$ cat config.mk
export PLATFORM = ihp-sg13g2
export DESIGN_NAME = rvfpm_issue_ctrl
export DESIGN_NICKNAME = d
export VERILOG_FILES = /design/src/rtl/rvfpm_pkg.sv /design/src/rtl/rvfpm_id_match.sv /design/src/rtl/rvfpm_issue_ctrl.sv
export SDC_FILE = /design/constraint.sdc
export NUM_CORES = 1
export LEC_CHECK = 0
export CAP_MARGIN = 20
export CORE_MARGIN = 18
export CORE_UTILIZATION = 50
export DETAILED_ROUTE_END_ITERATION = 8
export DONT_BUFFER_PORTS = 1
export HOLD_SLACK_MARGIN = 0.02
export PLACE_DENSITY = 0.74
export SETUP_SLACK_MARGIN = 0.3
export SLEW_MARGIN = 20
export SYNTH_ARGS = -nofsm -noshare
export SYNTH_HDL_FRONTEND = slang
export SYNTH_SLANG_ARGS = --single-unit
export TNS_END_PERCENT = 30
$ cat constraint.sdc
create_clock -name ck -period 2.7 [get_ports ck]
set_input_delay 0.27 -clock ck [delete_from_list [all_inputs] [get_ports ck]]
set_output_delay 0.27 -clock ck [all_outputs]
set_load 0.02 [all_outputs]
$ cat src/rtl/rvfpm_pkg.sv
// Shared types and helpers for the rvfpm issue controller.
// X_ID_WIDTH here sets the ID field width of a queue entry; the controller's
// X_ID_WIDTH parameter defaults to it and must be kept equal to it.
package rvfpm_pkg;

    localparam int X_ID_WIDTH = 4;

    // One buffered offload: the instruction plus its commit/kill state.
    typedef struct packed {
        logic [31:0]           instr;
        logic [X_ID_WIDTH-1:0] id;
        logic                  committed;
        logic                  killed;
    } issue_entry_t;

    // Pointer width for a power-of-two circular buffer; pointers wrap naturally.
    function automatic int qptr_width(input int depth);
        return (depth > 1) ? $clog2(depth) : 1;
    endfunction

endpackage

$ cat src/rtl/rvfpm_id_match.sv
// Parallel ID comparator: flags every valid queue slot whose ID equals id.
// Slot order is physical (not relative to the queue head).
module rvfpm_id_match #(
    parameter int X_ID_WIDTH  = 4,
    parameter int QUEUE_DEPTH = 4
) (
    input  logic [QUEUE_DEPTH*X_ID_WIDTH-1:0] ids,
    input  logic [QUEUE_DEPTH-1:0]            valid,
    input  logic [X_ID_WIDTH-1:0]             id,
    output logic [QUEUE_DEPTH-1:0]            match
);
    import rvfpm_pkg::*;

    genvar gi;
    generate
        for (gi = 0; gi < QUEUE_DEPTH; gi++) begin : g_cmp
            assign match[gi] = valid[gi] && (ids[gi*X_ID_WIDTH +: X_ID_WIDTH] == id);
        end
    endgenerate

endmodule

$ cat src/rtl/rvfpm_issue_ctrl.sv
// In-order issue buffer between the CORE-V-XIF offload port and the rvfpm
// pipeline. Entries wait for commit/kill by ID; committed heads are dispatched
// one per cycle, killed heads are dropped silently.
// Optional feature: define RVFPM_DUP_ID_CHECK_EN to refuse an issue whose ID
// already sits in a live (valid, non-killed) entry.
module rvfpm_issue_ctrl #(
    parameter int X_ID_WIDTH  = rvfpm_pkg::X_ID_WIDTH,
    parameter int QUEUE_DEPTH = 4
) (
    input  logic                                ck,
    input  logic                                rst,
    input  logic                                enable,
    input  logic                                issue_valid,
    output logic                                issue_ready,
    input  logic [31:0]                         issue_instr,
    input  logic [X_ID_WIDTH-1:0]               issue_id,
    input  logic                                commit_valid,
    input  logic [X_ID_WIDTH-1:0]               commit_id,
    input  logic                                commit_kill,
    output logic                                fpu_valid,
    input  logic                                fpu_ready,
    output logic [31:0]                         fpu_instr,
    output logic [X_ID_WIDTH-1:0]               fpu_id,
    output logic [$clog2(QUEUE_DEPTH+1)-1:0]    queue_count,
    output logic [QUEUE_DEPTH*X_ID_WIDTH-1:0]   queue_ids,
    output logic [QUEUE_DEPTH-1:0]              queue_valid
);
    import rvfpm_pkg::*;

    localparam int PTR_W = qptr_width(QUEUE_DEPTH);
    localparam int CNT_W = $clog2(QUEUE_DEPTH + 1);

    issue_entry_t                    entry_reg [QUEUE_DEPTH];
    logic [QUEUE_DEPTH-1:0]          valid_reg;
    logic [PTR_W-1:0]                head_reg;
    logic [PTR_W-1:0]                tail_reg;
    logic [CNT_W-1:0]                count_reg;
    logic [CNT_W-1:0]                count_next;

    logic [QUEUE_DEPTH*X_ID_WIDTH-1:0] id_flat;
    logic [QUEUE_DEPTH-1:0]          commit_match;
    issue_entry_t                    head_entry;
    logic                            head_valid;
    logic                            push;
    logic                            pop;
    logic                            dup_hit;
    logic                            issue_commit_hit;

    genvar gi;

    // Flattened IDs for the comparators, and the head-relative export view.
    generate
        for (gi = 0; gi < QUEUE_DEPTH; gi++) begin : g_slot
            logic [PTR_W-1:0] slot_idx;
            assign id_flat[gi*X_ID_WIDTH +: X_ID_WIDTH] = entry_reg[gi].id;
            assign slot_idx = head_reg + PTR_W'(gi);
            assign queue_valid[gi] = valid_reg[slot_idx];
            assign queue_ids[gi*X_ID_WIDTH +: X_ID_WIDTH] =
                valid_reg[slot_idx] ? entry_reg[slot_idx].id : '0;
        end
    endgenerate

    rvfpm_id_match #(
        .X_ID_WIDTH  (X_ID_WIDTH),
        .QUEUE_DEPTH (QUEUE_DEPTH)
    ) u_commit_match (
        .ids   (id_flat),
        .valid (valid_reg),
        .id    (commit_id),
        .match (commit_match)
    );

`ifdef RVFPM_DUP_ID_CHECK_EN
    logic [QUEUE_DEPTH-1:0] live_vec;
    logic [QUEUE_DEPTH-1:0] issue_match;

    // Killed entries are on their way out, so they do not block reuse of the ID.
    generate
        for (gi = 0; gi < QUEUE_DEPTH; gi++) begin : g_live
            assign live_vec[gi] = valid_reg[gi] && !entry_reg[gi].killed;
        end
    endgenerate

    rvfpm_id_match #(
        .X_ID_WIDTH  (X_ID_WIDTH),
        .QUEUE_DEPTH (QUEUE_DEPTH)
    ) u_issue_match (
        .ids   (id_flat),
        .valid (live_vec),
        .id    (issue_id),
        .match (issue_match)
    );

    assign dup_hit = |issue_match;
`else
    assign dup_hit = 1'b0;
`endif

    assign head_entry       = entry_reg[head_reg];
    assign head_valid       = valid_reg[head_reg];
    assign issue_commit_hit = commit_valid && (commit_id == issue_id);
    assign queue_count      = count_reg;

    // Handshake decode; acceptance uses registered occupancy only (no pop credit).
    always_comb begin
        issue_ready = 1'b0;
        fpu_valid   = 1'b0;
        fpu_instr   = '0;
        fpu_id      = '0;
        if (!rst) begin
            issue_ready = enable && (count_reg < CNT_W'(QUEUE_DEPTH)) && !dup_hit;
            fpu_valid   = enable && head_valid && head_entry.committed && !head_entry.killed;
        end
        if (head_valid) begin
            fpu_instr = head_entry.instr;
            fpu_id    = head_entry.id;
        end
        push       = issue_valid && issue_ready;
        // A killed head drains regardless of enable; only one pop per cycle.
        pop        = (head_valid && head_entry.killed) || (fpu_valid && fpu_ready);
        count_next = count_reg + CNT_W'(push) - CNT_W'(pop);
    end

    // Queue state: flag updates from commit/kill, push at tail, pop at head.
    always_ff @(posedge ck) begin
        if (rst) begin
            head_reg  <= '0;
            tail_reg  <= '0;
            count_reg <= '0;
            valid_reg <= '0;
            for (int i = 0; i < QUEUE_DEPTH; i++) begin
                entry_reg[i] <= '0;
            end
        end else begin
            for (int i = 0; i < QUEUE_DEPTH; i++) begin
                if (commit_valid && commit_match[i]) begin
                    if (commit_kill) begin
                        entry_reg[i].killed <= 1'b1;
                    end else begin
                        entry_reg[i].committed <= 1'b1;
                    end
                end
            end
            // The tail slot is never valid when pushing, so it cannot collide
            // with the flag updates above; a same-cycle commit lands directly.
            if (push) begin
                entry_reg[tail_reg].instr     <= issue_instr;
                entry_reg[tail_reg].id        <= issue_id;
                entry_reg[tail_reg].committed <= issue_commit_hit && !commit_kill;
                entry_reg[tail_reg].killed    <= issue_commit_hit && commit_kill;
                valid_reg[tail_reg]           <= 1'b1;
                tail_reg                      <= tail_reg + 1'b1;
            end
            if (pop) begin
                valid_reg[head_reg] <= 1'b0;
                head_reg            <= head_reg + 1'b1;
            end
            count_reg <= count_next;
        end
    end

endmodule

==> results_dict.tcl, run 1 <==
set metrics [dict create \
    rr_endpoint "entry_reg[2][29]" \
    largest_reg_flops 152 \
    hold_class "in -> reg" \
    die-area_um2 47300 \
    synth_ff_type "dfrbpq_1" \
    hold_viol 0 \
    nNetsFinal 1229 \
    synth_top_area_frac 0.491 \
    start_util 0.512 \
    multi_input_area_um2 7170 \
    num-fill-cells 1647 \
    cts.path.max_buffers 3 \
    ys_types 33 \
    overflow 0 \
    clock_sinks 165 \
    holdWs_ns 0.0566 \
    drive_gt1_frac 0.0650 \
    setup_viol_count_final 0 \
    clk_pin_slew_ns 0.03 \
    die_y_um 217 \
    ant_nets 0 \
    crit_start "head_reg[0]" \
    core_area_um2 32100 \
    synthesis.area_um2 16500 \
    utilization 0.602 \
    cts-root-buf "buf_8" \
    pre_cts_ws_ns 0.822 \
    skew_ns 0.00651 \
    nWellTaps 0 \
    ys_seq_area_frac 0.491 \
    slew_violations 0 \
    grt_pass1_vias 6983 \
    cts.htree.levels 5 \
    drt_iter0_markers 348 \
    vias 6854 \
    numPortBuffers 0 \
    crit_path_max_fanout 8 \
    power_density_nw_per_um2 319 \
    fin_setup_tns_ns 0 \
    rr_worst_depth 7 \
    antenna_found_initial 0 \
    p_leak_nw 904 \
    reg2reg_from "queue_count[2]" \
    postCtsSetupBuffers 0 \
    crit_arrival_ns 1.89 \
    area.growth.synth_to_final_pct 17.5 \
    violations "max-fanout violations" \
    ys.warnings.count 1 \
    grt_usage 0.0861 \
    max_slew.worst_pin.slew_ns 0.612 \
    required_ns 2.43 \
    avgSynthCellArea_um2 17.7 \
    clk_latency_ns 0.37 \
    drc 0 \
    relSlewSlack 0.756 \
    synth_seq_cells 165 \
    worst_slack_ns 0.543 \
    layout_common_cells "nand2_1 (274), dfrbpq_1 (165), tiehi (165)" \
    rrSetupSlack_ns 0.87 \
    dp_hpwl_um 22900 \
    gp_congestion 0.528 \
    startpoint_type "flip-flop" \
    layout_min_cycle_time_ns 2.16 \
    regArea_um2 8080 \
    rows 47 \
    vias_per_cell 5.78 \
    synthCells 932 \
    grt_max_degree 17 \
    drv_fanout 1 \
    fin_crit_sh 0.799 \
    worst_ir_drop_vdd_mv 9.44 \
    end_kind "output pin" \
    routed_wl_um 30600 \
    wl_per_cell_um 25.8 \
    diodes 0 \
    synth_top_area_cell "dfrbpq_1" \
    grt_pass1_wl_um 47900 \
    cts_buffers 49 \
    rsz0062_at_grt "no" \
    max-cap-violations 0 \
    path_class "reg -> out" \
    status "finished with violations" \
    cts_tree "done" \
    die_w_um 217 \
    final_common_cell "nand2_1" \
    ios 108 \
    fmax_ghz 0.464 \
    synth_area_leaders "dfrbpq_1 (49%), nand2_1 (12%), mux4_1 (12%), o21ai_1 (9.0%), buf_8 (2.3%)" \
    crit_end "fpu_instr[11]" \
    firstDrtPassIters 5 \
]
## what timing repair did
action / 4_1_cts / 5_1_grt
gates resized for setup: 0 / 1
hold buffers: 37 / 0
endpoints found under the hold margin: 152 / 0
setup endpoints to repair: 0 / 8
## per-layer routing
metal,vias to the layer above,track usage,wire length [um]
Metal4,0,0.000743,638
Metal2,3110,0.224,16800
Metal5,-,0,0
Metal3,107,0.131,13100
Metal1,3637,-,-
## critical path, stage by stage, from the launching register on
cell and delay (ns):
dfrbpq_1 0.23, buf_1 0.24, mux2_1 0.17, mux2_1 0.18, buf_2 0.18, buf_2 0.15, buf_1 0.18, and2_1 0.18
## Yosys cell counts, types with 10 or more instances
cell type  number
inv_1          10
nand2b_1       13
mux4_1         50
buf_1          50
buf_8          16
nor2b_1        14
xor2_1         12
buf_2          22
a21oi_1        14
dfrbpq_1      165
nand2_2        20
and2_1         41
nand2_1       274
o21ai_1       163
## logic make-up (layout without fill, tap and decap cells)
kind of cell	after synthesis	count (layout)	share of synthesized area
AOI/OAI and AO/OA	178	178	0.0983
xor gates and xnor gates	21	21	0.0185
buffers and inverters	108	197	0.0730
DFF	165	165	0.491
muxes	57	57	0.123
other	1	165	0.000441
and+or+nand+nor	402	402	0.195
## through the flow
stage	instances	instance area (um2)	total power [W]
floorplan	1096	17700	0.00355
global placement	1094	17200	0.00357
detailed placement	1094	17200	0.00357
CTS	1185	19300	0.00618
global route	1185	19300	0.00633
finish	1185	19300	0.00617
## how the worst min path moves through the flow
stage                            end  depth (start not counted)  slack [ns]              from
floorplan           entry_reg[3][13]                          2        0.28  entry_reg[3][13]
CTS                  entry_reg[0][1]                          2        0.04               rst
finish               entry_reg[1][0]                          2        0.06       commit_kill
detailed placement  entry_reg[0][16]                          2        0.29  entry_reg[0][16]
global placement    entry_reg[2][21]                          2        0.29  entry_reg[2][21]
global route         entry_reg[3][0]                          2        0.03       commit_kill
## final cells by class
class | count | area share
Sequential cell | 165 | 0.418
Multi-Input combinational cell | 658 | 0.371
Clock buffer | 49 | 0.0777
Timing Repair Buffer | 133 | 0.0676
Tie cell | 165 | 0.0619
Inverter | 10 | 0.00281
Clock inverter | 5 | 0.00141
## power by group
part           total, W  switching [W]  internal, W
registers       0.00338      0.0000194      0.00336
clock network   0.00257       0.000804      0.00176
logic          0.000217       0.000126    0.0000907
Note: power is estimated with default switching activity, not from simulation.
==> run 2: changes to the inputs <==
==> constraint.sdc (replaced) <==
create_clock -name ck -period 2.12 [get_ports ck]
set_input_delay 0.212 -clock ck [delete_from_list [all_inputs] [get_ports ck]]
set_output_delay 0.212 -clock ck [all_outputs]
set_load 0.02 [all_outputs]
==> run 2 against run 1 <==
Effect of this change: first-iteration DRC count is 1.1% lower; worst hold slack better by 0.045 ns; combinational power up 29%; register-to-register slack lost 0.37 ns; sequential cell count unchanged; power increased by 28%; critical endpoint is now queue_ids[12]; final cell count is 0.93% higher; sequential power rose by 28%; non-clock buffer count rose by 11; final area increased by 0.83%; global-route usage hardly changed; the run still ends with max-fanout violations unresolved.
==> results_dict.tcl, run 2 (synthesized netlist as in run 1, its figures left out) <==
set metrics [dict create \
    rsz0062_at_grt "yes" \
    antenna_found_initial 0 \
    p_leak_nw 903 \
    power.share.clock 0.417 \
    rows 47 \
    largest_reg_flops 152 \
    drt_iter0_markers 344 \
    crit_arrival_ns 1.58 \
    die_y_um 217 \
    firstDrtPassIters 4 \
    power.total_w 0.00787 \
    cp_cell_sequence "buf_1, buf_1, mux4_1, nor2b_1" \
    end_kind "output pin" \
    critPathBufInv 2 \
    combinationalPowerShare 0.036 \
    slew_violations 0 \
    max-cap-violations 0 \
    ios 108 \
    cts_buffers 49 \
    relSlewSlack 0.836 \
    wl_per_cell_um 25.7 \
    power_density_nw_per_um2 403 \
    drv_fanout 1 \
    diodes 0 \
    drc 0 \
    violations "max-fanout violations" \
    path_class "reg -> out" \
    cts_tree "done" \
    postCtsSetupBuffers 0 \
    fin_setup_tns_ns 0 \
    grt_pass1_vias 7085 \
    nNetsFinal 1240 \
    required_ns 1.91 \
    grt_usage 0.0862 \
    hold_viol 0 \
    cts-root-buf "buf_8" \
    vias_per_cell 5.68 \
    startpoint_type "flip-flop" \
    cts.htree.levels 5 \
    placed_cell_area_um2 17300 \
    ant_nets 0 \
    design_area_um2 19500 \
    overflow 0 \
    fmax_ghz 0.559 \
    nWellTaps 0 \
    fin_crit_sh 0.843 \
    cpMaxStageDelayCell "buf_1" \
    num-fill-cells 1623 \
    worst_ir_drop_vdd_mv 12.4 \
    grt_max_degree 17 \
    hp-start "commit_kill" \
    gp_congestion 0.528 \
    layout_common_cells "nand2_1 (274), tiehi (165), dfrbpq_1 (164)" \
    numPortBuffers 0 \
    start_util 0.512 \
    crit_top_cell "buf_1" \
    clk_pin_slew_ns 0.03 \
    dp_hpwl_um 22800 \
    crit_start "head_reg[1]" \
    routed_wl_um 30700 \
    hold_class "in -> reg" \
    clock_sinks 165 \
    cts.path.max_buffers 3 \
    reg2reg_from "queue_count[2]" \
    vias 6789 \
    p_sw_frac 0.155 \
    die_w_um 217 \
    power_switching_w 0.00122 \
    path_delay_family "buffers and inverters" \
    drive_gt1_frac 0.0761 \
    skew_ns 0.00534 \
    die-area_um2 47300 \
    area.growth.synth_to_final_pct 18.5 \
    crit_path_max_fanout 8 \
    max_slew.worst_pin.slew_ns 0.411 \
    core_area_um2 32100 \
    slowest_delay_ns 0.31 \
    power_frac_seq 0.548 \
    grt_pass1_wl_um 47800 \
    setup_viol_count_final 0 \
    internal-power_w 0.00665 \
    layout_min_cycle_time_ns 1.79 \
    clk_latency_ns 0.37 \
    status "finished with violations" \
    final_common_cell "nand2_1" \
]
[run 2: cell count changes in the layout (fill, tap and decap cells not counted)]
cell           change
buf_2             +10
buf_1              -3
buf_8              +2
dlygate4sd3_1      +2
dfrbpq_1           -1
dfrbpq_2           +1
nor4_1             -1
nor4_2             +1
[run 2: repair_timing]
| item | CTS | global route |
|---|---|---|
| resized for setup | 5 | 7 |
| pin swaps | 0 | 0 |
| setup endpoints to repair | 27 | 57 |
| hold buffers | 39 | 0 |
| hold endpoints to repair | 159 | 0 |
[run 2: final timing paths]
path	to	slack, ns	cells past startpoint
worst max register to register	entry_reg[3][9]	0.50	8
worst min-delay path	entry_reg[2][1]	0.10	3
worst max-delay path	queue_ids[12]	0.33	4
worst min register to register	entry_reg[1][35]	0.30	2
[run 2: metal layers]
metal   wire length (um)  global-route usage  vias up  share of wire
Metal3             13300               0.135      118           0.43
Metal5                 0                   0        -              0
Metal2             16600               0.218     3008           0.54
Metal1                 -                   -     3663              -
Metal4               805             0.00167        0          0.026
[run 2: tightest hold or removal path, delay by kind of cell]
kind | cells | cell delay (ns)
AOI/OAI and AO/OA | 2 | 0.16
buffers and inverters | 1 | 0.06
[run 2: per-stage QoR]
step / setup WS (ns) / hold WS [ns] / utilization / std cells
after floorplan: 0.915 / 0.277 / - / 1096
after global placement: 0.442 / 0.274 / 0.538 / 1102
after detailed placement: 0.362 / 0.275 / 0.538 / 1102
after CTS: 0.263 / 0.0758 / 0.606 / 1195
after global routing: 0.219 / 0.0918 / 0.607 / 1196
final: 0.332 / 0.102 / 0.607 / 1196
[run 2: power by group through the flow]
stage / Combinational, W / Clock [W] / Sequential (W)
after CTS: 0.000276 / 0.00331 / 0.00431
after floorplan: 0.000185 / 0 / 0.00433
after global routing: 0.000314 / 0.00345 / 0.00431
final: 0.000281 / 0.00328 / 0.00431
after global placement: 0.000202 / 0 / 0.00434
after detailed placement: 0.000205 / 0 / 0.00434
[run 2: final cells by class]
| class | instances | area [um2] | area share |
|---|---|---|---|
| Multi-Input combinational cell | 658 | 7180 | 0.368 |
| Tie cell | 165 | 1200 | 0.0614 |
| Clock buffer | 49 | 1500 | 0.0771 |
| Clock inverter | 5 | 27.2 | 0.00140 |
| Timing Repair Buffer | 144 | 1460 | 0.0747 |
| Sequential cell | 165 | 8080 | 0.414 |
| Inverter | 10 | 54.4 | 0.00279 |
